This design was run with a modified .lib file in place of the original IHP SG13G2 PDK's. Gate delays, capacitances and power were changed (see the excerpt below), so these are not the results of the original IHP SG13G2. The PDK's .lef, .gds and wire RC files are unchanged.

[src/rtl/ppu_render_scheduler_pkg.sv]
// Shared PPU definitions: render scheduler state encoding, screen geometry
// defaults and the tile width used to step across a scanline.
package ppu_render_scheduler_pkg;

  localparam int NUM_ROWS_DEFAULT = 240;
  localparam int NUM_COLS_DEFAULT = 256;
  localparam int TILE_W           = 8;
  localparam int POS_W            = 9;
  localparam int ADDR_W           = 16;
  localparam int DATA_W           = 8;

  // Bit positions inside the PPU mask register.
  localparam int BG_EN_BIT  = 3;
  localparam int SPR_EN_BIT = 4;

  typedef enum logic [2:0] {
    S_IDLE    = 3'd0,
    S_CPU_ACC = 3'd1,
    S_CPU_ACK = 3'd2,
    S_ISSUE   = 3'd3,
    S_WAIT_HI = 3'd4,
    S_WAIT_LO = 3'd5,
    S_ADVANCE = 3'd6
  } state_t;

  // A frame only needs tiles when at least one layer is being drawn.
  function automatic logic render_enabled(input logic [1:0] layer_en);
    return |layer_en;
  endfunction

endpackage

[src/rtl/ppu_render_scheduler_if.sv]
// Bus bundle between the render scheduler, the tile load FSM, the CPU port
// and the shared VRAM port.
interface ppu_render_scheduler_if;
  import ppu_render_scheduler_pkg::*;

  // Handshakes: frame_start and fsm_start are single-cycle requests with no
  // back-pressure; fsm_busy rises after fsm_start and its fall marks the tile
  // done; cpu_req is a level held with stable cpu_we/addr/wdata until the
  // one-cycle cpu_ack, which also qualifies cpu_rdata.
  logic                frame_start;
  logic [7:0]          ppu_ctrl2;
  logic                fsm_start;
  logic                fsm_busy;
  logic [POS_W-1:0]    curr_row;
  logic [POS_W-1:0]    curr_col;
  logic [ADDR_W-1:0]   fsm_vram_addr;
  logic                cpu_req;
  logic                cpu_we;
  logic [ADDR_W-1:0]   cpu_addr;
  logic [DATA_W-1:0]   cpu_wdata;
  logic                cpu_ack;
  logic [DATA_W-1:0]   cpu_rdata;
  logic [ADDR_W-1:0]   vram_addr;
  logic [DATA_W-1:0]   vram_wdata;
  logic                vram_we;
  logic [DATA_W-1:0]   vram_rdata;
  logic                vblank;
  logic                frame_done;
  logic                frame_overrun;

  modport slave (
    input  frame_start, ppu_ctrl2, fsm_busy, fsm_vram_addr,
    input  cpu_req, cpu_we, cpu_addr, cpu_wdata, vram_rdata,
    output fsm_start, curr_row, curr_col, cpu_ack, cpu_rdata,
    output vram_addr, vram_wdata, vram_we, vblank, frame_done, frame_overrun
  );

  modport master (
    output frame_start, ppu_ctrl2, fsm_busy, fsm_vram_addr,
    output cpu_req, cpu_we, cpu_addr, cpu_wdata, vram_rdata,
    input  fsm_start, curr_row, curr_col, cpu_ack, cpu_rdata,
    input  vram_addr, vram_wdata, vram_we, vblank, frame_done, frame_overrun
  );

endinterface

[src/rtl/ppu_vram_arbiter.sv]
// Shared VRAM port steering between the CPU and the tile loader, plus the
// register that returns CPU read data.
module ppu_vram_arbiter
  import ppu_render_scheduler_pkg::*;
(
  input  logic              clk,
  input  logic              rst,
  input  logic              i_cpu_sel,
  input  logic              i_capture,
  input  logic [ADDR_W-1:0] i_cpu_addr,
  input  logic [DATA_W-1:0] i_cpu_wdata,
  input  logic              i_cpu_we,
  input  logic [ADDR_W-1:0] i_fsm_vram_addr,
  input  logic [DATA_W-1:0] i_vram_rdata,
  output logic [ADDR_W-1:0] o_vram_addr,
  output logic [DATA_W-1:0] o_vram_wdata,
  output logic              o_vram_we,
  output logic [DATA_W-1:0] o_cpu_rdata
);

  logic [DATA_W-1:0] r_cpu_rdata;

  // The CPU owns the port for exactly the grant cycle; write data is zeroed
  // otherwise so the bus is quiet while the tile loader is reading.
  always_comb begin
    o_vram_addr  = i_fsm_vram_addr;
    o_vram_wdata = '0;
    o_vram_we    = 1'b0;
    if (i_cpu_sel) begin
      o_vram_addr  = i_cpu_addr;
      o_vram_wdata = i_cpu_wdata;
      o_vram_we    = i_cpu_we;
    end
  end

  always_ff @(posedge clk) begin
    if (!rst) begin
      r_cpu_rdata <= '0;
    end else if (i_capture) begin
      r_cpu_rdata <= i_vram_rdata;
    end
  end

  assign o_cpu_rdata = r_cpu_rdata;

endmodule

[src/rtl/ppu_render_scheduler.sv]
// Frame render sequencer: walks 8-pixel tiles in raster order through the
// tile load FSM and interleaves CPU VRAM accesses while no frame is rendering.
module ppu_render_scheduler
  import ppu_render_scheduler_pkg::*;
#(
  parameter int NUM_ROWS = NUM_ROWS_DEFAULT,
  parameter int NUM_COLS = NUM_COLS_DEFAULT
) (
  input  logic                  clk,
  input  logic                  rst,
  ppu_render_scheduler_if.slave bus,
  output state_t                o_dbg_state
);

  localparam logic [POS_W-1:0] LAST_ROW = POS_W'(NUM_ROWS - 1);
  localparam logic [POS_W-1:0] LAST_COL = POS_W'(NUM_COLS - TILE_W);
  localparam logic [POS_W-1:0] COL_STEP = POS_W'(TILE_W);

  state_t           r_state;
  state_t           w_state_nxt;
  logic [POS_W-1:0] r_row;
  logic [POS_W-1:0] r_col;
  logic             r_vblank;
  logic             r_frame_done;
  logic             r_overrun;
  logic             r_pending;
  logic             r_cpu_ack;

  logic w_frame_req;
  logic w_last_row;
  logic w_last_col;
  logic w_in_cpu;
  logic w_rendering;
  logic w_fsm_start;
  logic w_cpu_sel;
  logic w_capture;
  logic w_accept_render;
  logic w_accept_empty;
  logic w_frame_end;

  assign w_frame_req = bus.frame_start | r_pending;
  assign w_last_row  = (r_row == LAST_ROW);
  assign w_last_col  = (r_col == LAST_COL);
  assign w_in_cpu    = (r_state == S_CPU_ACC) || (r_state == S_CPU_ACK);
  assign w_rendering = (r_state == S_ISSUE) || (r_state == S_WAIT_HI) ||
                       (r_state == S_WAIT_LO) || (r_state == S_ADVANCE);

  always_comb begin
    w_state_nxt     = r_state;
    w_fsm_start     = 1'b0;
    w_cpu_sel       = 1'b0;
    w_capture       = 1'b0;
    w_accept_render = 1'b0;
    w_accept_empty  = 1'b0;
    w_frame_end     = 1'b0;
    case (r_state)
      S_IDLE: begin
        // A frame request beats the CPU; r_cpu_ack blocks a re-grant while the
        // requester is still dropping cpu_req after its acknowledge.
        if (w_frame_req) begin
          if (render_enabled(bus.ppu_ctrl2[SPR_EN_BIT:BG_EN_BIT])) begin
            w_accept_render = 1'b1;
            w_state_nxt     = S_ISSUE;
          end else begin
            w_accept_empty  = 1'b1;
          end
        end else if (bus.cpu_req && !r_cpu_ack) begin
          w_state_nxt = S_CPU_ACC;
        end
      end
      S_CPU_ACC: begin
        w_cpu_sel   = 1'b1;
        w_state_nxt = S_CPU_ACK;
      end
      S_CPU_ACK: begin
        w_capture   = !bus.cpu_we;
        w_state_nxt = S_IDLE;
      end
      S_ISSUE: begin
        w_fsm_start = 1'b1;
        w_state_nxt = S_WAIT_HI;
      end
      S_WAIT_HI: begin
        if (bus.fsm_busy) w_state_nxt = S_WAIT_LO;
      end
      S_WAIT_LO: begin
        if (!bus.fsm_busy) w_state_nxt = S_ADVANCE;
      end
      S_ADVANCE: begin
        if (w_last_row && w_last_col) begin
          w_frame_end = 1'b1;
          w_state_nxt = S_IDLE;
        end else begin
          w_state_nxt = S_ISSUE;
        end
      end
      default: w_state_nxt = S_IDLE;
    endcase
  end

  always_ff @(posedge clk) begin
    if (!rst) begin
      r_state      <= S_IDLE;
      r_row        <= '0;
      r_col        <= '0;
      r_vblank     <= 1'b1;
      r_frame_done <= 1'b0;
      r_overrun    <= 1'b0;
      r_pending    <= 1'b0;
      r_cpu_ack    <= 1'b0;
    end else begin
      r_state      <= w_state_nxt;
      r_frame_done <= w_accept_empty | w_frame_end;
      r_cpu_ack    <= (r_state == S_CPU_ACK);

      // Pending is consumed by IDLE in the same cycle it is evaluated there.
      if (bus.frame_start && w_in_cpu) begin
        r_pending <= 1'b1;
      end else if (r_state == S_IDLE) begin
        r_pending <= 1'b0;
      end

      if (w_accept_render || w_accept_empty) begin
        r_overrun <= 1'b0;
      end else if (bus.frame_start && w_rendering) begin
        r_overrun <= 1'b1;
      end

      if (w_accept_render) begin
        r_vblank <= 1'b0;
      end else if (w_frame_end) begin
        r_vblank <= 1'b1;
      end

      if (w_accept_render) begin
        r_row <= '0;
        r_col <= '0;
      end else if (r_state == S_ADVANCE) begin
        if (w_last_col) begin
          r_col <= '0;
          r_row <= w_last_row ? '0 : r_row + 1'b1;
        end else begin
          r_col <= r_col + COL_STEP;
        end
      end
    end
  end

  ppu_vram_arbiter u_arbiter (
    .clk             (clk),
    .rst             (rst),
    .i_cpu_sel       (w_cpu_sel),
    .i_capture       (w_capture),
    .i_cpu_addr      (bus.cpu_addr),
    .i_cpu_wdata     (bus.cpu_wdata),
    .i_cpu_we        (bus.cpu_we),
    .i_fsm_vram_addr (bus.fsm_vram_addr),
    .i_vram_rdata    (bus.vram_rdata),
    .o_vram_addr     (bus.vram_addr),
    .o_vram_wdata    (bus.vram_wdata),
    .o_vram_we       (bus.vram_we),
    .o_cpu_rdata     (bus.cpu_rdata)
  );

  assign bus.fsm_start     = w_fsm_start;
  assign bus.curr_row      = r_row;
  assign bus.curr_col      = r_col;
  assign bus.cpu_ack       = r_cpu_ack;
  assign bus.vblank        = r_vblank;
  assign bus.frame_done    = r_frame_done;
  assign bus.frame_overrun = r_overrun;
  assign o_dbg_state       = r_state;

endmodule

[src/flat_wrapper.sv]
// flat-port wrapper written by rule: the top's interface ports become plain ports
module ppu_render_scheduler_flat import ppu_render_scheduler_pkg::*;
#(
  parameter int NUM_ROWS = NUM_ROWS_DEFAULT,
  parameter int NUM_COLS = NUM_COLS_DEFAULT
)
  (clk, rst, o_dbg_state, bus_frame_start, bus_ppu_ctrl2, bus_fsm_busy, bus_fsm_vram_addr, bus_cpu_req, bus_cpu_we, bus_cpu_addr, bus_cpu_wdata, bus_vram_rdata, bus_fsm_start, bus_curr_row, bus_curr_col, bus_cpu_ack, bus_cpu_rdata, bus_vram_addr, bus_vram_wdata, bus_vram_we, bus_vblank, bus_frame_done, bus_frame_overrun);
  ppu_render_scheduler_if bus_i ();
  input  logic clk;
  input  logic rst;
  output state_t o_dbg_state;
  input wire logic [$bits(bus_i.frame_start)-1:0] bus_frame_start;
  input wire logic [$bits(bus_i.ppu_ctrl2)-1:0] bus_ppu_ctrl2;
  input wire logic [$bits(bus_i.fsm_busy)-1:0] bus_fsm_busy;
  input wire logic [$bits(bus_i.fsm_vram_addr)-1:0] bus_fsm_vram_addr;
  input wire logic [$bits(bus_i.cpu_req)-1:0] bus_cpu_req;
  input wire logic [$bits(bus_i.cpu_we)-1:0] bus_cpu_we;
  input wire logic [$bits(bus_i.cpu_addr)-1:0] bus_cpu_addr;
  input wire logic [$bits(bus_i.cpu_wdata)-1:0] bus_cpu_wdata;
  input wire logic [$bits(bus_i.vram_rdata)-1:0] bus_vram_rdata;
  output wire logic [$bits(bus_i.fsm_start)-1:0] bus_fsm_start;
  output wire logic [$bits(bus_i.curr_row)-1:0] bus_curr_row;
  output wire logic [$bits(bus_i.curr_col)-1:0] bus_curr_col;
  output wire logic [$bits(bus_i.cpu_ack)-1:0] bus_cpu_ack;
  output wire logic [$bits(bus_i.cpu_rdata)-1:0] bus_cpu_rdata;
  output wire logic [$bits(bus_i.vram_addr)-1:0] bus_vram_addr;
  output wire logic [$bits(bus_i.vram_wdata)-1:0] bus_vram_wdata;
  output wire logic [$bits(bus_i.vram_we)-1:0] bus_vram_we;
  output wire logic [$bits(bus_i.vblank)-1:0] bus_vblank;
  output wire logic [$bits(bus_i.frame_done)-1:0] bus_frame_done;
  output wire logic [$bits(bus_i.frame_overrun)-1:0] bus_frame_overrun;
  assign bus_i.frame_start = bus_frame_start;
  assign bus_i.ppu_ctrl2 = bus_ppu_ctrl2;
  assign bus_i.fsm_busy = bus_fsm_busy;
  assign bus_i.fsm_vram_addr = bus_fsm_vram_addr;
  assign bus_i.cpu_req = bus_cpu_req;
  assign bus_i.cpu_we = bus_cpu_we;
  assign bus_i.cpu_addr = bus_cpu_addr;
  assign bus_i.cpu_wdata = bus_cpu_wdata;
  assign bus_i.vram_rdata = bus_vram_rdata;
  assign bus_fsm_start = bus_i.fsm_start;
  assign bus_curr_row = bus_i.curr_row;
  assign bus_curr_col = bus_i.curr_col;
  assign bus_cpu_ack = bus_i.cpu_ack;
  assign bus_cpu_rdata = bus_i.cpu_rdata;
  assign bus_vram_addr = bus_i.vram_addr;
  assign bus_vram_wdata = bus_i.vram_wdata;
  assign bus_vram_we = bus_i.vram_we;
  assign bus_vblank = bus_i.vblank;
  assign bus_frame_done = bus_i.frame_done;
  assign bus_frame_overrun = bus_i.frame_overrun;
  ppu_render_scheduler #(.NUM_ROWS(NUM_ROWS), .NUM_COLS(NUM_COLS)) u_core (.clk(clk), .rst(rst), .bus(bus_i), .o_dbg_state(o_dbg_state));
endmodule
[config.mk]
export PLATFORM = ihp-sg13g2
export DESIGN_NAME = ppu_render_scheduler_flat
export DESIGN_NICKNAME = d
export VERILOG_FILES = /design/src/rtl/ppu_render_scheduler_pkg.sv /design/src/rtl/ppu_render_scheduler_if.sv /design/src/rtl/ppu_vram_arbiter.sv /design/src/rtl/ppu_render_scheduler.sv /design/src/flat_wrapper.sv
export SDC_FILE = /design/constraint.sdc
export NUM_CORES = 1
export LEC_CHECK = 0
export BUFFER_PORTS_ARGS = -buffer_cell sg13g2_buf_4
export CORE_MARGIN = 20
export CORE_UTILIZATION = 42
export DETAILED_ROUTE_END_ITERATION = 16
export GPL_TIMING_DRIVEN = 0
export HOLD_SLACK_MARGIN = 0.03
export LIB_FILES = /design/modified/sg13g2_stdcell_typ_1p20V_25C.lib
export PLACE_DENSITY = 0.78
export SKIP_CTS_REPAIR_TIMING = 1
export SYNTH_ARGS = -nofsm -noshare
export SYNTH_HDL_FRONTEND = slang
export SYNTH_HIERARCHICAL = 1
export SYNTH_SLANG_ARGS = --single-unit
[constraint.sdc]
create_clock -name clk -period 1.4 [get_ports clk]
set_input_delay 0.14 -clock clk [delete_from_list [all_inputs] [get_ports clk]]
set_output_delay 0.14 -clock clk [all_outputs]
set_load 0.1 [all_outputs]
[ihp-sg13g2_excerpts/config.mk]
# Some lines of ihp-sg13g2/config.mk
# A value set with ?= is a default, which the design's own settings replace.
export DONT_USE_CELLS += \
sg13g2_lgcp_1 \
sg13g2_sighold \
sg13g2_slgcp_1 \
sg13g2_dfrbp_2
export CORE_MARGIN ?= 17.5
export PLACE_DENSITY ?= 0.65
export MIN_ROUTING_LAYER    ?= Metal2
export MAX_ROUTING_LAYER    ?= Metal5
[ihp-sg13g2_excerpts/tech.lef]
# Some lines of ihp-sg13g2/lef/sg13g2_tech.lef
LAYER Metal2
  TYPE ROUTING ;
  DIRECTION VERTICAL ;
  PITCH 0.48 ;
  WIDTH 0.20 ;
END Metal2
LAYER Metal3
  TYPE ROUTING ;
  DIRECTION HORIZONTAL ;
  PITCH 0.42 ;
  WIDTH 0.20 ;
END Metal3
LAYER Metal4
  TYPE ROUTING ;
  DIRECTION VERTICAL ;
  PITCH 0.48 ;
  WIDTH 0.20 ;
END Metal4
LAYER Metal5
  TYPE ROUTING ;
  DIRECTION HORIZONTAL ;
  PITCH 0.42 ;
  WIDTH 0.20 ;
END Metal5
# Some lines of ihp-sg13g2/lef/sg13g2_stdcell.lef
SITE CoreSite
  CLASS CORE ;
  SIZE 0.48 BY 3.78 ;
END CoreSite
[ihp-sg13g2_excerpts/setRC.tcl]
# Some lines of ihp-sg13g2/setRC.tcl
# kohm/um and pF/um, for estimates until the routed wires are extracted.
set_layer_rc -layer Metal2 -resistance 2.53519E-03 -capacitance 1.69121E-04
set_layer_rc -layer Metal3 -resistance 1.54329E-03 -capacitance 1.82832E-04
set_layer_rc -layer Metal4 -resistance 6.31424E-04 -capacitance 1.66454E-04
set_layer_rc -layer Metal5 -resistance 6.84051E-04 -capacitance 8.57431E-05
set_wire_rc -signal -resistance 2.07259E-03 -capacitance 1.73072E-04
set_wire_rc -clock -resistance 2.48603E-03 -capacitance 1.44812E-04
[ihp-sg13g2_excerpts/modified/cells.lib]
/* modified .lib: these are not the original PDK's values */
/* An excerpt, not the whole library; the values are the modified ones that the flow read. Cells:
   for some kinds of gate, the type with the most instances after synthesis of run 1. It also covers
   part of the worst setup path after synthesis of run 1. Delay tables are given for some arcs of
   that path, cut to the rows and columns near its slews and loads. Of an arc's conditions, only
   those that set its delay on the path are kept. The other tables are samples, cut to their first
   index points. Other cells, attributes and tables are omitted. */
/* /design/modified/sg13g2_stdcell_typ_1p20V_25C.lib (modified) */
library (sg13g2_stdcell_typ_1p20V_25C) {
  delay_model : table_lookup;
  capacitive_load_unit (1,pf);
  leakage_power_unit : "1pW";
  time_unit : "1ns";
  voltage_unit : "1V";
  input_threshold_pct_fall : 50;
  input_threshold_pct_rise : 50;
  nom_voltage : 1.2;
  output_threshold_pct_fall : 50;
  output_threshold_pct_rise : 50;
  slew_lower_threshold_pct_fall : 20;
  slew_lower_threshold_pct_rise : 20;
  slew_upper_threshold_pct_fall : 80;
  slew_upper_threshold_pct_rise : 80;
  power_lut_template (POWER_7x7ds1) {
    variable_1 : input_transition_time;
    variable_2 : total_output_net_capacitance;
  }
  lu_table_template (TIMING_DELAY_7x7ds1) {
    variable_1 : input_net_transition;
    variable_2 : total_output_net_capacitance;
  }
  power_lut_template (passive_POWER_7x1ds1) {
    variable_1 : input_transition_time;
  }
  cell (sg13g2_a21oi_1) {
    area : 9.072;
    cell_leakage_power : 77.8444;
    pin (Y) {
      direction : "output";
      function : "!((A1*A2)+B1)";
      timing () {
        related_pin : "B1";
        timing_sense : negative_unate;
        timing_type : combinational;
        when : "(A1 * !A2)";
        cell_fall (TIMING_DELAY_7x7ds1) {
          index_1 ("0.3294, 0.6408, 1.263, 2.5074");
          index_2 ("0.001, 0.0234, 0.039");
          values ( \
            "0.0896158, 0.26258, 0.334589", \
            "0.114678, 0.358913, 0.457162", \
            "0.14558, 0.492083, 0.63295", \
            "0.180503, 0.662366, 0.867362" \
          );
        }
      }
    }
    pin (A1) {
      direction : "input";
      capacitance : 0.0030742;
      rise_capacitance : 0.00304564;
      fall_capacitance : 0.00310276;
    }
    pin (A2) {
      direction : "input";
      capacitance : 0.00311048;
      rise_capacitance : 0.00315774;
      fall_capacitance : 0.00306322;
    }
    pin (B1) {
      direction : "input";
      capacitance : 0.00293586;
      rise_capacitance : 0.00300778;
      fall_capacitance : 0.00286395;
    }
  }
  cell (sg13g2_and2_1) {
    area : 9.072;
    cell_leakage_power : 121.097;
    pin (X) {
      direction : "output";
      function : "(A*B)";
      timing () {
        related_pin : "A";
        timing_sense : positive_unate;
        timing_type : combinational;
        cell_rise (TIMING_DELAY_7x7ds1) {
          index_1 ("0.0186, 0.0966");
          index_2 ("0.001, 0.0234, 0.039");
          values ( \
            "0.0868497, 0.176957, 0.234208", \
            "0.129018, 0.220401, 0.277552" \
          );
        }
      }
      internal_power () {
        related_pin : "B";
        rise_power (POWER_7x7ds1) {
          index_1 ("0.0186, 0.0966, 0.174");
          index_2 ("0.001, 0.0234");
          values ( \
            "0.00889983, 0.00935822", \
            "0.00861905, 0.00902938", \
            "0.0085679, 0.00890995" \
          );
        }
      }
    }
    pin (A) {
      direction : "input";
      capacitance : 0.00292394;
      rise_capacitance : 0.00292603;
      fall_capacitance : 0.00292185;
    }
    pin (B) {
      direction : "input";
      capacitance : 0.00291654;
      rise_capacitance : 0.00297792;
      fall_capacitance : 0.00285515;
    }
  }
  cell (sg13g2_buf_1) {
    area : 7.2576;
    cell_leakage_power : 90.4599;
    pin (X) {
      direction : "output";
      function : "A";
      timing () {
        related_pin : "A";
        timing_sense : positive_unate;
        timing_type : combinational;
        cell_rise (TIMING_DELAY_7x7ds1) {
          index_1 ("0.0186, 0.0966, 0.174");
          index_2 ("0.001, 0.0234, 0.039");
          values ( \
            "0.0472159, 0.109549, 0.150946", \
            "0.0788256, 0.141767, 0.183231", \
            "0.0985986, 0.16224, 0.203626" \
          );
        }
      }
    }
    pin (A) {
      direction : "input";
      capacitance : 0.00276134;
      rise_capacitance : 0.00279713;
      fall_capacitance : 0.00272554;
    }
  }
  cell (sg13g2_dfrbpq_1) {
    area : 48.9888;
    cell_leakage_power : 627.935;
    pin (Q) {
      direction : "output";
      function : "IQ";
      timing () {
        related_pin : "CLK";
        timing_sense : non_unate;
        timing_type : rising_edge;
        cell_rise (TIMING_DELAY_7x7ds1) {
          index_1 ("0.0186, 0.0966, 0.174");
          index_2 ("0.0648, 0.108, 0.18, 0.3");
          values ( \
            "0.397356, 0.538415, 0.773444, 1.16498", \
            "0.442082, 0.583235, 0.818414, 1.21072", \
            "0.472203, 0.613312, 0.848398, 1.24234" \
          );
        }
      }
    }
    pin (CLK) {
      direction : "input";
      capacitance : 0.00229883;
      rise_capacitance : 0.00246456;
      fall_capacitance : 0.00210549;
      internal_power () {
        rise_power (passive_POWER_7x1ds1) {
          index_1 ("0.0186, 0.0966, 0.174");
          values ( \
            "0.0161283, 0.0155643, 0.0156029" \
          );
        }
      }
    }
    pin (D) {
      direction : "input";
      capacitance : 0.00117828;
      rise_capacitance : 0.00116991;
      fall_capacitance : 0.00118667;
    }
    pin (RESET_B) {
      direction : "input";
      capacitance : 0.00422193;
      rise_capacitance : 0.00423017;
      fall_capacitance : 0.00421506;
    }
    ff (IQ,IQN) {
      clear : "RESET_B'";
      clocked_on : "CLK";
      next_state : "D";
    }
  }
  cell (sg13g2_inv_1) {
    area : 5.4432;
    cell_leakage_power : 55.4428;
    pin (Y) {
      direction : "output";
      function : "!(A)";
      timing () {
        related_pin : "A";
        timing_sense : negative_unate;
        timing_type : combinational;
        cell_rise (TIMING_DELAY_7x7ds1) {
          index_1 ("0.0186, 0.0966");
          index_2 ("0.001, 0.0234");
          values ( \
            "0.0224155, 0.0925376", \
            "0.0434184, 0.138843" \
          );
        }
      }
    }
    pin (A) {
      direction : "input";
      capacitance : 0.00260938;
      rise_capacitance : 0.00265647;
      fall_capacitance : 0.0025623;
    }
  }
  cell (sg13g2_mux2_1) {
    area : 18.144;
    cell_leakage_power : 174.901;
    pin (X) {
      direction : "output";
      function : "(!S*A0)+(S*A1)";
      timing () {
        related_pin : "A0";
        timing_sense : positive_unate;
        timing_type : combinational;
        cell_rise (TIMING_DELAY_7x7ds1) {
          index_1 ("0.0186, 0.0966");
          index_2 ("0.001, 0.0234");
          values ( \
            "0.0816506, 0.154637", \
            "0.118354, 0.191684" \
          );
        }
      }
      internal_power () {
        related_pin : "S";
        rise_power (POWER_7x7ds1) {
          index_1 ("0.0186, 0.0966");
          index_2 ("0.001, 0.0234, 0.039");
          values ( \
            "0.0122536, 0.0127674, 0.0128046", \
            "0.0121303, 0.0126181, 0.0126969" \
          );
        }
      }
    }
    pin (A0) {
      direction : "input";
      capacitance : 0.00333666;
      rise_capacitance : 0.00338761;
      fall_capacitance : 0.0032857;
    }
    pin (A1) {
      direction : "input";
      capacitance : 0.00346153;
      rise_capacitance : 0.00351228;
      fall_capacitance : 0.00341078;
    }
    pin (S) {
      direction : "input";
      capacitance : 0.00606037;
      rise_capacitance : 0.00611591;
      fall_capacitance : 0.00600484;
    }
  }
  cell (sg13g2_nand2_1) {
    area : 7.2576;
    pin (Y) {
      direction : "output";
      function : "!(A*B)";
      timing () {
        related_pin : "B";
        timing_sense : negative_unate;
        timing_type : combinational;
        cell_fall (TIMING_DELAY_7x7ds1) {
          index_1 ("0.3294, 0.6408");
          index_2 ("0.001, 0.0234, 0.039");
          values ( \
            "0.12465, 0.334241, 0.436987", \
            "0.157579, 0.441848, 0.568412" \
          );
        }
      }
    }
    pin (A) {
      direction : "input";
      capacitance : 0.00245304;
      rise_capacitance : 0.00248849;
      fall_capacitance : 0.00241759;
    }
    pin (B) {
      direction : "input";
      capacitance : 0.0025314;
      rise_capacitance : 0.00263163;
      fall_capacitance : 0.00243117;
    }
  }
  cell (sg13g2_nand4_1) {
    area : 10.8864;
    cell_leakage_power : 120.875;
    pin (Y) {
      direction : "output";
      function : "!(A*B*C*D)";
    }
    pin (A) {
      direction : "input";
      capacitance : 0.00244038;
      rise_capacitance : 0.0024671;
      fall_capacitance : 0.00241364;
    }
    pin (B) {
      direction : "input";
      capacitance : 0.00255879;
      rise_capacitance : 0.00264093;
      fall_capacitance : 0.00247664;
    }
    pin (C) {
      direction : "input";
      capacitance : 0.00257471;
      rise_capacitance : 0.00266766;
      fall_capacitance : 0.00248176;
    }
    pin (D) {
      direction : "input";
      capacitance : 0.00254944;
      rise_capacitance : 0.00265308;
      fall_capacitance : 0.00244581;
    }
  }
  cell (sg13g2_nor2_1) {
    area : 7.2576;
    pin (Y) {
      direction : "output";
      function : "!(A+B)";
      timing () {
        related_pin : "B";
        timing_sense : negative_unate;
        timing_type : combinational;
        cell_rise (TIMING_DELAY_7x7ds1) {
          index_1 ("0.174, 0.3294");
          index_2 ("0.001, 0.0234, 0.039, 0.0648, 0.108");
          values ( \
            "0.0975304, 0.3263, 0.452542, 0.657756, 1.00084", \
            "0.120801, 0.406915, 0.54621, 0.757951, 1.10185" \
          );
        }
      }
    }
    pin (A) {
      direction : "input";
      capacitance : 0.0026758;
      rise_capacitance : 0.00265072;
      fall_capacitance : 0.00270088;
    }
    pin (B) {
      direction : "input";
      capacitance : 0.00256877;
      rise_capacitance : 0.00263364;
      fall_capacitance : 0.0025039;
    }
  }
  cell (sg13g2_nor3_1) {
    area : 9.072;
    cell_leakage_power : 58.9521;
    pin (Y) {
      direction : "output";
      function : "!(A+B+C)";
    }
    pin (A) {
      direction : "input";
      capacitance : 0.00264966;
      rise_capacitance : 0.00261371;
      fall_capacitance : 0.0026856;
    }
    pin (B) {
      direction : "input";
      capacitance : 0.00265959;
      rise_capacitance : 0.00265113;
      fall_capacitance : 0.00266805;
    }
    pin (C) {
      direction : "input";
      capacitance : 0.00255091;
      rise_capacitance : 0.00261904;
      fall_capacitance : 0.00248278;
    }
  }
  cell (sg13g2_o21ai_1) {
    area : 9.072;
    cell_leakage_power : 79.7832;
    pin (Y) {
      direction : "output";
      function : "!((A1+A2)*B1)";
      timing () {
        related_pin : "A1";
        timing_sense : negative_unate;
        timing_type : combinational;
        cell_rise (TIMING_DELAY_7x7ds1) {
          index_1 ("0.0186, 0.0966");
          index_2 ("0.001, 0.0234");
          values ( \
            "0.0862255, 0.288479", \
            "0.122999, 0.330281" \
          );
        }
      }
    }
    pin (A1) {
      direction : "input";
      capacitance : 0.00357384;
      rise_capacitance : 0.00367203;
      fall_capacitance : 0.00347566;
    }
    pin (A2) {
      direction : "input";
      capacitance : 0.00354104;
      rise_capacitance : 0.00373919;
      fall_capacitance : 0.00334288;
    }
    pin (B1) {
      direction : "input";
      capacitance : 0.00340221;
      rise_capacitance : 0.0034976;
      fall_capacitance : 0.00330682;
    }
  }
  cell (sg13g2_or3_1) {
    area : 12.7008;
    cell_leakage_power : 110.95;
    pin (X) {
      direction : "output";
      function : "(A+B+C)";
      timing () {
        related_pin : "A";
        timing_sense : positive_unate;
        timing_type : combinational;
        cell_rise (TIMING_DELAY_7x7ds1) {
          index_1 ("0.0186, 0.0966");
          index_2 ("0.001, 0.0234");
          values ( \
            "0.0561641, 0.115011", \
            "0.0917345, 0.150925" \
          );
        }
      }
    }
    pin (A) {
      direction : "input";
      capacitance : 0.00241263;
      rise_capacitance : 0.00242247;
      fall_capacitance : 0.0024028;
    }
    pin (B) {
      direction : "input";
      capacitance : 0.0023507;
      rise_capacitance : 0.00238487;
      fall_capacitance : 0.00231652;
    }
    pin (C) {
      direction : "input";
      capacitance : 0.00223486;
      rise_capacitance : 0.00232443;
      fall_capacitance : 0.00214531;
    }
  }
  cell (sg13g2_tiehi) {
    area : 7.2576;
    cell_leakage_power : 55.1628;
    pin (L_HI) {
      direction : "output";
      function : "1";
    }
  }
  cell (sg13g2_xnor2_1) {
    area : 14.5152;
    cell_leakage_power : 169.447;
    pin (Y) {
      direction : "output";
      function : "!(A^B)";
      timing () {
        related_pin : "A";
        timing_sense : non_unate;
        timing_type : combinational;
        cell_rise (TIMING_DELAY_7x7ds1) {
          index_1 ("0.0186, 0.0966");
          index_2 ("0.001, 0.0234, 0.039");
          values ( \
            "0.0723468, 0.247932, 0.367542", \
            "0.108977, 0.290715, 0.410809" \
          );
        }
      }
    }
    pin (A) {
      direction : "input";
      capacitance : 0.00584666;
      rise_capacitance : 0.00588118;
      fall_capacitance : 0.00581214;
    }
    pin (B) {
      direction : "input";
      capacitance : 0.00529184;
      rise_capacitance : 0.00531399;
      fall_capacitance : 0.00526969;
    }
  }
}
# results with the modified .lib
# Yosys cells after proc, flatten, opt, wreduce, memory -nomap -nowiden

Cells that the tools add are included.

$add $sub $neg: 2
Equal/unequal tests: 12
Multiplexer cells: 27
Bitwise gates (word level): 3
Reduce and logical (&&, ||, !) cells: 19

Operators with widths:

| cell                | count |
|---|---|
| $eq 9x8->1 const B  | 2 |
| $mux 9              | 2 |
| $pmux 3 s6          | 1 |
| $mux 1              | 16 |
| $mux 16             | 1 |
| $mux 3              | 5 |
| $add 9x1->9 const B | 1 |
| $add 9x4->9 const B | 1 |
| $eq 3x3->1 const B  | 3 |
| $mux 8              | 1 |
| $eq 3x2->1 const B  | 2 |
| $reduce_or 2->1     | 3 |
| $logic_or 1x1->1    | 5 |
| $logic_and 1x1->1   | 4 |
| $ne 2x2->1 const B  | 2 |
| $reduce_and 4->1    | 1 |
| $reduce_bool 2->1   | 2 |
| $eq 3x1->1 const B  | 1 |
| $logic_not 3->1     | 1 |
| $ne 3x1->1 const B  | 1 |
| $ne 3x3->1 const B  | 1 |
| $logic_not 1->1     | 2 |
| $mux 2              | 1 |
| $or 1x1->1          | 2 |
| other kinds (2)     | 2 |

Register bits after elaboration: 34
Output and inout bits: 59
Logic and storage cells: 72

# Logic depth before layout (Yosys ltp)

Gate-level depths: netlist of run 1.

Word-level depth: 6
Mapped depth: 6
Mapped depth without buffers: 4

# Modules after synthesis

Netlist of run 1, hierarchy kept.

Modules (own cells, without submodules):

| module               | times used | cells each | area each (um^2) | sequential area each (um^2) |
|---|---|---|---|---|
| ppu_render_scheduler | 1          | 144        | 2346.0           | 1126.7 |
| ppu_vram_arbiter     | 1          | 54         | 1126.7           | 391.9 |

# Worst setup path after synthesis of run 1

OpenSTA, ideal clock, no wires.

Kind: register to register
Start point: register u_core.r_state[0], in the netlist u_core/o_dbg_state[0]
End point: register u_core.r_state[2], in the netlist u_core/o_dbg_state[2]
Setup time: 0.163 ns
Data arrival time: 2.115 ns
Required time: 1.237 ns
Slack: -0.878 ns
Cell stages (with the launch flop): 5
Buffers on the path: 0
Cells stage by stage: dfrbpq_1 -> nand2_1 -> nor2_1 -> a21oi_1 -> nor2_1

Word-level cells in the longest chain between the ends: 3
Elaborated cells between the ends (all ways): 12
Classes of those cells: 9 x eq/ne; 1 x mux; 2 x reduce/logical

Ends and longest elaborated chain:

| what                                                 | RTL line                    | RTL |
|---|---|---|
| start, declared                                      | ppu_render_scheduler.sv:19  | `state_t r_state;` |
| start signal, assigned                               | ppu_render_scheduler.sv:112 | `r_state <= w_state_nxt;` |
| $eq 3x3->1 / $logic_not 3->1 (equally long branches) | ppu_render_scheduler.sv:56  | `case (r_state)` |
| $ne 2x2->1 (no line) (tied with other cells)         | n/a                         |  |
| $reduce_and 4->1 (no line)                           | n/a                         |  |

Several ways; a longest one is shown, not always the timed one.
A chain may end at the register's enable or synchronous reset.

# Final worst setup path of run 1

Start point: register u_core.r_state[2], in the netlist u_core/o_dbg_state[2]
End point: register u_core.r_row[4], in the netlist u_core/bus.curr_row[4]

Word-level cells in the longest chain between the ends: 3
Elaborated cells between the ends (all ways): 5
Classes of those cells: 1 x eq/ne; 1 x mux; 3 x reduce/logical

Ends and longest elaborated chain:

| what                      | RTL line                    | RTL |
|---|---|---|
| $logic_not 3->1           | ppu_render_scheduler.sv:56  |  |
| $mux 1                    | ppu_render_scheduler.sv:56  |  |
| $reduce_or 2->1 (no line) | n/a                         |  |
| end signal, assigned      | ppu_render_scheduler.sv:141 | `r_row <= w_last_row ? '0 : r_row + 1'b1;` |
| end, declared             | ppu_render_scheduler.sv:21  | `logic [POS_W-1:0] r_row;` |

Several ways; a longest one is shown, not always the timed one.

# Use of the excerpt's cells after synthesis of run 1

Instances and area:

| cell type        | count | area of all instances (um^2) |
|---|---|---|
| dfrbpq_1         | 31    | 1518.7 |
| mux2_1           | 26    | 471.7 |
| and2_1           | 19    | 172.4 |
| nor3_1           | 15    | 136.1 |
| nor2_1           | 14    | 101.6 |
| inv_1            | 11    | 59.9 |
| a21oi_1          | 10    | 90.7 |
| o21ai_1          | 9     | 81.6 |
| xnor2_1          | 7     | 101.6 |
| buf_1            | 6     | 43.5 |
| nand4_1          | 4     | 43.5 |
| nand2_1          | 4     | 29.0 |
| or3_1            | 3     | 38.1 |
| tiehi            | 2     | 14.5 |
| other types (20) | 37    | 569.7 |
| total            | 198   | 3472.7 |

# Cell delays on the worst setup path before layout of run 1

OpenSTA, ideal clock, no wires.

Kind: register to register
Clock arrival at the launching flip-flop: 0.0000 ns

Arcs:

| cell type | timing arc | edge in and out | slew at the input (ns) | output load (pF) | cell delay (ns) |
|---|---|---|---|---|---|
| dfrbpq_1  | CLK to Q   | rise to rise    | 0.0000                 | 0.1238           | 0.5794 |
| nand2_1   | B to Y     | rise to fall    | 0.5970                 | 0.0109           | 0.2737 |
| nor2_1    | B to Y     | fall to rise    | 0.2185                 | 0.1030           | 0.9901 |
| a21oi_1   | B1 to Y    | rise to fall    | 1.1903                 | 0.0025           | 0.1644 |
| nor2_1    | B to Y     | fall to rise    | 0.2291                 | 0.0012           | 0.1077 |

Data arrival time: 2.1153 ns
Required time: 1.2368 ns
Slack: -0.8785 ns

# results with the modified .lib
==> results of run 1 <==
state kept, by name, summed over array words and instances, names as in the netlist:
register,count
u_core/bus.curr_row,9
u_core/u_arbiter/o_cpu_rdata,8
u_core/bus.curr_col,6
u_core/o_dbg_state,3
u_core/bus.cpu_ack,1
u_core/bus.frame_done,1
u_core/bus.frame_overrun,1
u_core/bus.vblank,1
u_core/r_pending,1
routing by layer:
layer | part of all wire | global-route usage
Metal4 | 0.012 | 0
Metal2 | 0.60 | 0.1986
Metal5 | 0 | 0
Metal3 | 0.39 | 0.1114
worst min path at each step:
stage / from / cells past startpoint / end / slack, ps
floorplan: rst / 1 / u_core/bus.vblank / 220
global placement: u_core/r_pending / 2 / u_core/r_pending / 350
detailed placement: rst / 2 / u_core/u_arbiter/o_cpu_rdata[4] / 330
CTS: rst / 2 / u_core/u_arbiter/o_cpu_rdata[4] / 100
finish: rst / 2 / u_core/u_arbiter/o_cpu_rdata[4] / 110
global route: rst / 2 / u_core/u_arbiter/o_cpu_rdata[5] / 90
cells in the final DEF (no fill, tap or decap), drive strengths merged, types with 6 or more instances in the layout:
| cell | synthesis | final |
|---|---|---|
| a21oi | 10 | 10 |
| and2 | 19 | 19 |
| buf | 11 | 169 |
| dfrbpq | 31 | 31 |
| inv | 11 | 18 |
| mux2 | 26 | 26 |
| nand2 | 6 | 6 |
| nor2 | 14 | 14 |
| nor3 | 15 | 15 |
| o21ai | 9 | 9 |
| tiehi | 2 | 31 |
| xnor2 | 7 | 7 |
worst max-delay path, cell delays in order (launching register included):
cell	delay [ps]
dfrbpq_2	250
buf_8	90
nand3b_1	120
buf_4	110
buf_1	70
nor4_2	160
buf_2	170
nand3b_1	170
a221oi_1	200
report_power, final:
group          total (mW)  switching [mW]  internal, mW
Combinational        2.49            1.27          1.22
Sequential           1.92          0.0381          1.89
Clock               0.509           0.217         0.291
Total                4.92            1.52          3.40
layout make-up:
type | instances | area [um^2] | area share
buffer | 11 | 235.9 | 0.03711
clock buffer | 9 | 130.6 | 0.02055
clock inverter | 7 | 38.10 | 0.005995
inverter | 11 | 72.58 | 0.01142
multi-input combinational | 142 | 1767 | 0.2780
sequential | 31 | 1542 | 0.2426
tie | 34 | 246.8 | 0.03882
timing repair buffer | 149 | 2322 | 0.3654
metrics by stage:
step           total power [mW]  instance area [um^2]
2_1_floorplan             3.346                  3805
3_3_place_gp              3.830                  5416
3_5_place_dp              3.867                  5481
4_1_cts                   4.367                  5650
5_1_grt                   5.033                  6356
6_report                  4.919                  6356
cells by family after synthesis:
| group | count (synthesis) |
|---|---|
| AND/OR/NAND/NOR | 81 |
| flip-flops | 31 |
| AO/OA/AOI/OAI | 27 |
| multiplexers | 26 |
| buffers and inverters | 22 |
| XOR/XNOR | 8 |
| other | 3 |
==> flow_summary.toml, run 1 <==
[detailed_routing]
route.layer.metal2.wl_mm = 6.277
wl_per_cell_um = 26.54
vias = 2002
drtIter0Drc = 90
wl_mm = 10.46
postRouteAntennaNets = 0
firstDrtPassIters = 4
vias_per_cell = 5.081
metal3_length_mm = 4.055
wl_metal4_um = 123
drc = 0

[clock_network]
clk_pin_slew_ps = 40
numClockSinks = 31
cts_buffers = 9
cts_tree = "built"
clk_latency_ps = 220
htreeDepth = 3
cts-root-buf = "buf_4"
cts_buffer_depth = 2

[sta]
holdWs_ps = 106.6
fin_crit_sh = 1.083
final-max-slew-violation-count = 0
hold_violations = 0
skew_ps = 11.06
max_freq_ghz = 0.6593
finalCriticalPeriod_ps = 1517
drv_fanout = 0
max_slew_margin = 0.8850
setup_ws_ps = -116.7
rsz0062_at_grt = "true"
setup_violations = 14
worst_slew_pin_slew_ps = 288.4
setup_tns_ps = -728.6

[layout]
antenna_cells = 0
utilization = 0.8058
layout.cells.non_filler = 394
nets = 451
drive_above_1_share = 0.4924
syn2layout_area_growth_pct = 83.02
num-fill-cells = 296

[worst_setup_path]
startpoint = "u_core/o_dbg_state[2]"
startpoint_type = "register"
path_class = "register to register"
reg2reg_depth = 8
r2r-start = "u_core/o_dbg_state[2]"
worstPathRequired_ps = 1430
setup.worst_path.end_class = "register"
arrival_ps = 1550
crit_end = "u_core/bus.curr_row[4]"
worstReg2RegEnd = "u_core/bus.curr_row[4]"
reg2reg_slack_ps = -120
path_max_fanout = 7

[synthesis]
synth_comb_area_leader = "simple AND/OR/NAND/NOR gates"
yosysSeqAreaShare = 0.4373
synth_top_area_share = 0.4373
syn_area_per_cell_um2 = 17.54
ys_ff_latch = 31
synth_warnings = 5
synth_most_common_cell = "dfrbpq_1"
synth_area_leader_cell = "dfrbpq_1"
synthFlopType = "dfrbpq_1"
synth-compound-area-share = 0.08097
syn_inst = 198
ys_types = 34
netlist_area_um2 = 3473
synthXorXnorAreaFrac = 0.03344
synth.area.mux_share = 0.1358
synthSimpleGateAreaFrac = 0.2325
synthTopCellsByArea = "dfrbpq_1 44%, mux2_1 14%, and2_1 5.0%"
ys_top_cells_by_count = "31 x dfrbpq_1, 26 x mux2_1, 19 x and2_1"

[placed_design]
gp_congestion = 0.5901
preCtsSetupSlack_ps = -429.9
port_buffers = 111
dp.final_hpwl_mm = 7.947
placedCellCount = 349

[global_route]
grt-ovfl-total = 0
grt_max_degree = 9
gr-usage-all-layers = 0.07469
grt_pass1_wl_mm = 14.21
grt_pass1_vias = 1962
antenna_found_initial = 0

[pwr]
vdd_ir_drop_max_mv = 6.474
power_density_nw_per_um2 = 773.9
power_leakage_nw = 154.3

[floorplanning]
die_w_um = 130.9
ios = 121
core_region_area_um2 = 7887
taps = 0
start_util = 0.4403
num_rows = 23
fp.dieArea_um2 = 17140
die_h_um = 130.9

[run_status]
status = "finished, violations left"
violations = "setup timing"

[job]
cap_violations = 0

[hold_path]
hp-class = "input port to register"
(Power assumes the default switching activity.)
==> run 2, diff against run 1 <==
--- a/config.mk
+++ b/config.mk
@@ -12,7 +12,7 @@
 export GPL_TIMING_DRIVEN = 0
 export HOLD_SLACK_MARGIN = 0.03
 export LIB_FILES = /design/modified/sg13g2_stdcell_typ_1p20V_25C.lib
-export PLACE_DENSITY = 0.78
+export PLACE_DENSITY = 0.83
 export SKIP_CTS_REPAIR_TIMING = 1
 export SYNTH_ARGS = -nofsm -noshare
 export SYNTH_HDL_FRONTEND = slang
# results with the modified .lib
==> run 2 against run 1 <==
Effect of this change:
- sequential power barely moved
- die area stayed put
- the run still ends with setup timing unresolved
- final area decreased by 0.34%
- critical path depth stayed put
- power decreased by 0.51%
- combinational power barely moved
- utilization down 0.28 points
- routed wire length up 2.1%
- sequential share of layout area grew 0.083 points
- worst setup slack worse by 69 ps
- clock skew shrank 5.3 ps
- highest routed layer unchanged
- critical endpoint unchanged
==> flow_summary.toml, run 2 (synthesized netlist as in run 1, its figures left out) <==
[run_status]
status = "finished, violations left"
violations = "setup timing"

[pwr]
p_switching_mw = 1.517
seqPwrFrac = 0.393
swShare = 0.3099
power_leakage_nw = 152.9
combPwrFrac = 0.502
intPower_mw = 3.377
pwr-share-clk = 0.105
vdd_ir_drop_max_mv = 5.345
finalPower_mw = 4.894
power_density_nw_per_um2 = 772.6

[worst_setup_path]
setup.worst_path.end_class = "register"
startpoint_type = "register"
path_class = "register to register"
arrival_ps = 1590
path_max_fanout = 8
worstPathRequired_ps = 1410

[floorplanning]
die_w_um = 130.9
start_util = 0.4403
taps = 0
num_rows = 23
core_region_area_um2 = 7887
fp.dieArea_um2 = 17140
ios = 121
die_h_um = 130.9

[detailed_routing]
drc = 0
vias_per_cell = 5.177
wl_mm = 10.68
route.layer.metal2.wl_mm = 6.449
firstDrtPassIters = 5
postRouteAntennaNets = 0
metal3_length_mm = 3.947
drtIter0Drc = 79
wl_metal4_um = 279
vias = 2019
wl_per_cell_um = 27.38

[clock_network]
clk_latency_ps = 210
cts-root-buf = "buf_4"
htreeDepth = 3
cts_tree = "built"
clk_pin_slew_ps = 40
numClockSinks = 31
cts_buffers = 9
cts_buffer_depth = 2

[job]
cap_violations = 0

[placed_design]
gp_congestion = 0.5894
dp.final_hpwl_mm = 8.015
port_buffers = 111
placed_area_um2 = 5481
placedCellCount = 349

[layout]
layout.cells.non_filler = 390
final_cell_mix = "96 x buf_4, 32 x buf_8, 31 x tiehi"
drive_above_1_share = 0.5000
nets = 447
mostFrequentLayoutCell = "buf_4"
largest_reg_flops = 9
antenna_cells = 0
fin_area_um2 = 6334
syn2layout_area_growth_pct = 82.39

[sta]
drv_fanout = 0
max_slew_margin = 0.8753
hold_violations = 0
rsz0062_at_grt = "true"
skew_ps = 5.783
setup_violations = 19
holdWs_ps = 106.3
final-max-slew-violation-count = 0
max_freq_ghz = 0.6308
setup_ws_ps = -185.3
fin_crit_sh = 1.132
finalCriticalPeriod_ps = 1585
worst_slew_pin_slew_ps = 312.6

[global_route]
gr-usage-all-layers = 0.07568
grt_max_degree = 9
grt_pass1_vias = 1897
grt-ovfl-total = 0
antenna_found_initial = 0
grt_pass1_wl_mm = 14.07

[hold_path]
hp-class = "input port to register"
==> run 2: changes by cell type in the layout (fill, tap and decap cells not counted), sizes merged <==
cell,change
buf,-4
==> run 2: final timing paths <==
kind | from | to | slack (ps) | depth (start not counted)
max | u_core/o_dbg_state[2] | u_core/bus.curr_row[4] | -190 | 8
min | rst | u_core/u_arbiter/o_cpu_rdata[0] | 110 | 2
max reg2reg | u_core/o_dbg_state[2] | u_core/bus.curr_row[4] | -190 | 8
min reg2reg | u_core/r_pending | u_core/r_pending | 370 | 2
==> run 2: per-stage QoR <==
stage	util	setup slack [ps]	TNS (ps)
6_report	0.8031	-185.3	-1107
5_1_grt	0.8031	-259.6	-3576
4_1_cts	0.7164	-546.8	-15540
3_5_place_dp	0.6950	-366.4	-9173
3_3_place_gp	0.6867	-354.1	-3397
2_1_floorplan	-	-286.8	-4549
==> run 2: final cells by class <==
cell class,count,area [um^2]
fillers,303,1553
clock buffers,9,130.6
inverters,11,72.58
multi-input cells,142,1782
plain buffers,11,235.9
flip-flops and latches,31,1542
repair buffers,145,2286
tie cells,34,246.8
clock inverters,7,38.10
==> run 2: metal layers <==
layer,vias up,GRT usage,share of wire
Metal1,1061,-,-
Metal2,899,0.2033,0.60
Metal3,59,0.1114,0.37
Metal4,0,0,0.026
Metal5,-,0,0
==> run 2: power by group through the flow <==
stage / clock network (mW) / logic, mW / registers, mW
2_1_floorplan: 0 / 1.21 / 2.14
3_3_place_gp: 0 / 1.87 / 1.95
3_5_place_dp: 0 / 1.93 / 1.94
4_1_cts: 0.526 / 1.93 / 1.92
5_1_grt: 0.560 / 2.52 / 1.93
6_report: 0.512 / 2.46 / 1.92
==> run 2: worst max-delay path, stage by stage (launching register included) <==
cell,delay [ps]
dfrbpq_2,250
buf_8,90
nand3b_1,130
buf_4,110
buf_1,70
nor4_2,140
buf_2,160
nand3b_1,150
a221oi_1,260
==> run 3, diff against run 2 <==
--- a/config.mk
+++ b/config.mk
@@ -6,13 +6,15 @@
 export NUM_CORES = 1
 export LEC_CHECK = 0
 export BUFFER_PORTS_ARGS = -buffer_cell sg13g2_buf_4
+export CELL_PAD_IN_SITES_DETAIL_PLACEMENT = 1
+export CELL_PAD_IN_SITES_GLOBAL_PLACEMENT = 1
 export CORE_MARGIN = 20
-export CORE_UTILIZATION = 42
+export CORE_UTILIZATION = 31
 export DETAILED_ROUTE_END_ITERATION = 16
 export GPL_TIMING_DRIVEN = 0
 export HOLD_SLACK_MARGIN = 0.03
 export LIB_FILES = /design/modified/sg13g2_stdcell_typ_1p20V_25C.lib
-export PLACE_DENSITY = 0.83
+export PLACE_DENSITY = 0.82
 export SKIP_CTS_REPAIR_TIMING = 1
 export SYNTH_ARGS = -nofsm -noshare
 export SYNTH_HDL_FRONTEND = slang
# results with the modified .lib
==> run 3 against run 2 <==
Effect of this change:
- the run still ends with setup timing unresolved
- flip-flop and latch count stayed put
- first-iteration DRC count down 14%
- combinational power down 5%
- routed wire length increased by 3.9%
- power decreased by 2.0%
- sequential power hardly changed
- critical path depth unchanged
- sequential share of layout area is 0.34 points higher
- non-clock buffer count fell by 3
- critical endpoint unchanged
- largest cell class unchanged
==> flow_summary.toml, run 3 (synthesized netlist as in run 1, its figures left out) <==
[worst_setup_path]
reg2reg_slack_ps = -140
arrival_ps = 1580
r2r-start = "u_core/o_dbg_state[0]"
slowest_delay_ps = 240
reg2reg_depth = 8
path_max_fanout = 6
path_buf_inv = 4
cp_num_cells = 8
setup.worst_path.end_class = "register"
critPathTopFamily = "simple AND/OR/NAND/NOR gates"
startpoint_type = "register"
worstPathRequired_ps = 1440
crit_chain = "buf_8 > nand3b_1 > buf_4 > buf_8 > nor4_2 > buf_2 > nand3b_1 > a221oi_1"
path_class = "register to register"
worstReg2RegEnd = "u_core/bus.curr_row[4]"
slowest_stage = "nor4_2"

[floorplanning]
core_region_area_um2 = 10780
start_util = 0.3222
num_rows = 27
die_h_um = 145.8
taps = 0
fp.dieArea_um2 = 21270
die_w_um = 145.8
ios = 121

[layout]
antenna_cells = 0
final_cell_mix = "97 x buf_4, 31 x buf_8, 31 x tiehi"
drive_above_1_share = 0.5039
syn2layout_area_growth_pct = 79.89
mostFrequentLayoutCell = "buf_4"
largest_reg_flops = 9
nets = 444

[clock_network]
cts-root-buf = "buf_4"
cts_buffers = 9
htreeDepth = 3
clk_latency_ps = 220
cts_buffer_depth = 2
cts_tree = "built"
clk_pin_slew_ps = 40
numClockSinks = 31

[detailed_routing]
metal3_length_mm = 4.130
firstDrtPassIters = 4
vias_per_cell = 5.183
vias = 2006
postRouteAntennaNets = 0
wl_metal4_um = 150
wl_per_cell_um = 28.67
route.layer.metal2.wl_mm = 6.817
drtIter0Drc = 68
drc = 0
top_layer_used = "Metal4"
wl_mm = 11.10

[placed_design]
gp_congestion = 0.5595
dp.final_hpwl_mm = 8.634
port_buffers = 111
preCtsSetupSlack_ps = -417.0

[run_status]
status = "finished, violations left"
violations = "setup timing"

[pwr]
finalPower_mw = 4.796
vdd_ir_drop_max_mv = 8.869
power_density_nw_per_um2 = 767.8
power_leakage_nw = 282.0

[global_route]
grt_pass1_wl_mm = 14.95
antenna_found_initial = 0
grt_max_degree = 9
grt-ovfl-total = 0
grt_pass1_vias = 2008
gr-usage-all-layers = 0.06554

[sta]
worst_slew_pin_slew_ps = 259.0
rsz0062_at_grt = "true"
max_freq_ghz = 0.6479
finalCriticalPeriod_ps = 1543
hold_violations = 0
setup_tns_ps = -1154
fin_crit_sh = 1.102
max_slew_margin = 0.8967
setup_ws_ps = -143.5
setup_violations = 23
holdWs_ps = 107.7
drv_fanout = 0
skew_ps = 11.33
final-max-slew-violation-count = 0

[job]
cap_violations = 0

[hold_path]
holdPathEnd = "u_core/u_arbiter/o_cpu_rdata[7]"
hp-class = "input port to register"
min_path_cells = 2
hold_start = "rst"
## run 3: area by class of cell
cell class / instances / area (um^2)
inverter: 11 / 61.69
buffer: 11 / 214.1
sequential: 31 / 1542
fill: 707 / 4531
timing repair buffer: 142 / 2244
clock buffer: 9 / 130.6
multi-input combinational: 142 / 1769
tie: 34 / 246.8
clock inverter: 7 / 38.10
## run 3: through the flow
| stage | area [um^2] | instances | util |
|---|---|---|---|
| 2_1_floorplan | 3805 | 229 | - |
| 3_3_place_gp | 5416 | 340 | 0.5025 |
| 3_5_place_dp | 5481 | 349 | 0.5086 |
| 4_1_cts | 5650 | 365 | 0.5242 |
| 5_1_grt | 6247 | 387 | 0.5796 |
| 6_report | 6247 | 387 | 0.5796 |
## run 3: worst max-delay path by stage
stage	from	end	slack, ps
finish	u_core/o_dbg_state[0]	u_core/bus.curr_row[4]	-140
floorplan	u_core/bus.curr_row[0]	u_core/o_dbg_state[1]	-290
detailed placement	u_core/bus.curr_row[0]	u_core/o_dbg_state[1]	-420
CTS	u_core/o_dbg_state[0]	bus_vram_addr[9]	-510
global route	u_core/o_dbg_state[0]	u_core/bus.curr_row[4]	-220
global placement	u_core/bus.curr_row[0]	u_core/o_dbg_state[1]	-390
## run 3: layer usage
| metal | GRT usage | vias up |
|---|---|---|
| Metal5 | 0 | - |
| Metal4 | 0 | 0 |
| Metal3 | 0.09165 | 29 |
| Metal2 | 0.1820 | 925 |
| Metal1 | - | 1052 |
## run 3: power breakdown
group | switching (mW) | total (mW) | internal (mW)
Sequential | 0.0403 | 1.93 | 1.89
Clock | 0.235 | 0.526 | 0.292
Combinational | 1.22 | 2.34 | 1.12
Total | 1.50 | 4.80 | 3.30
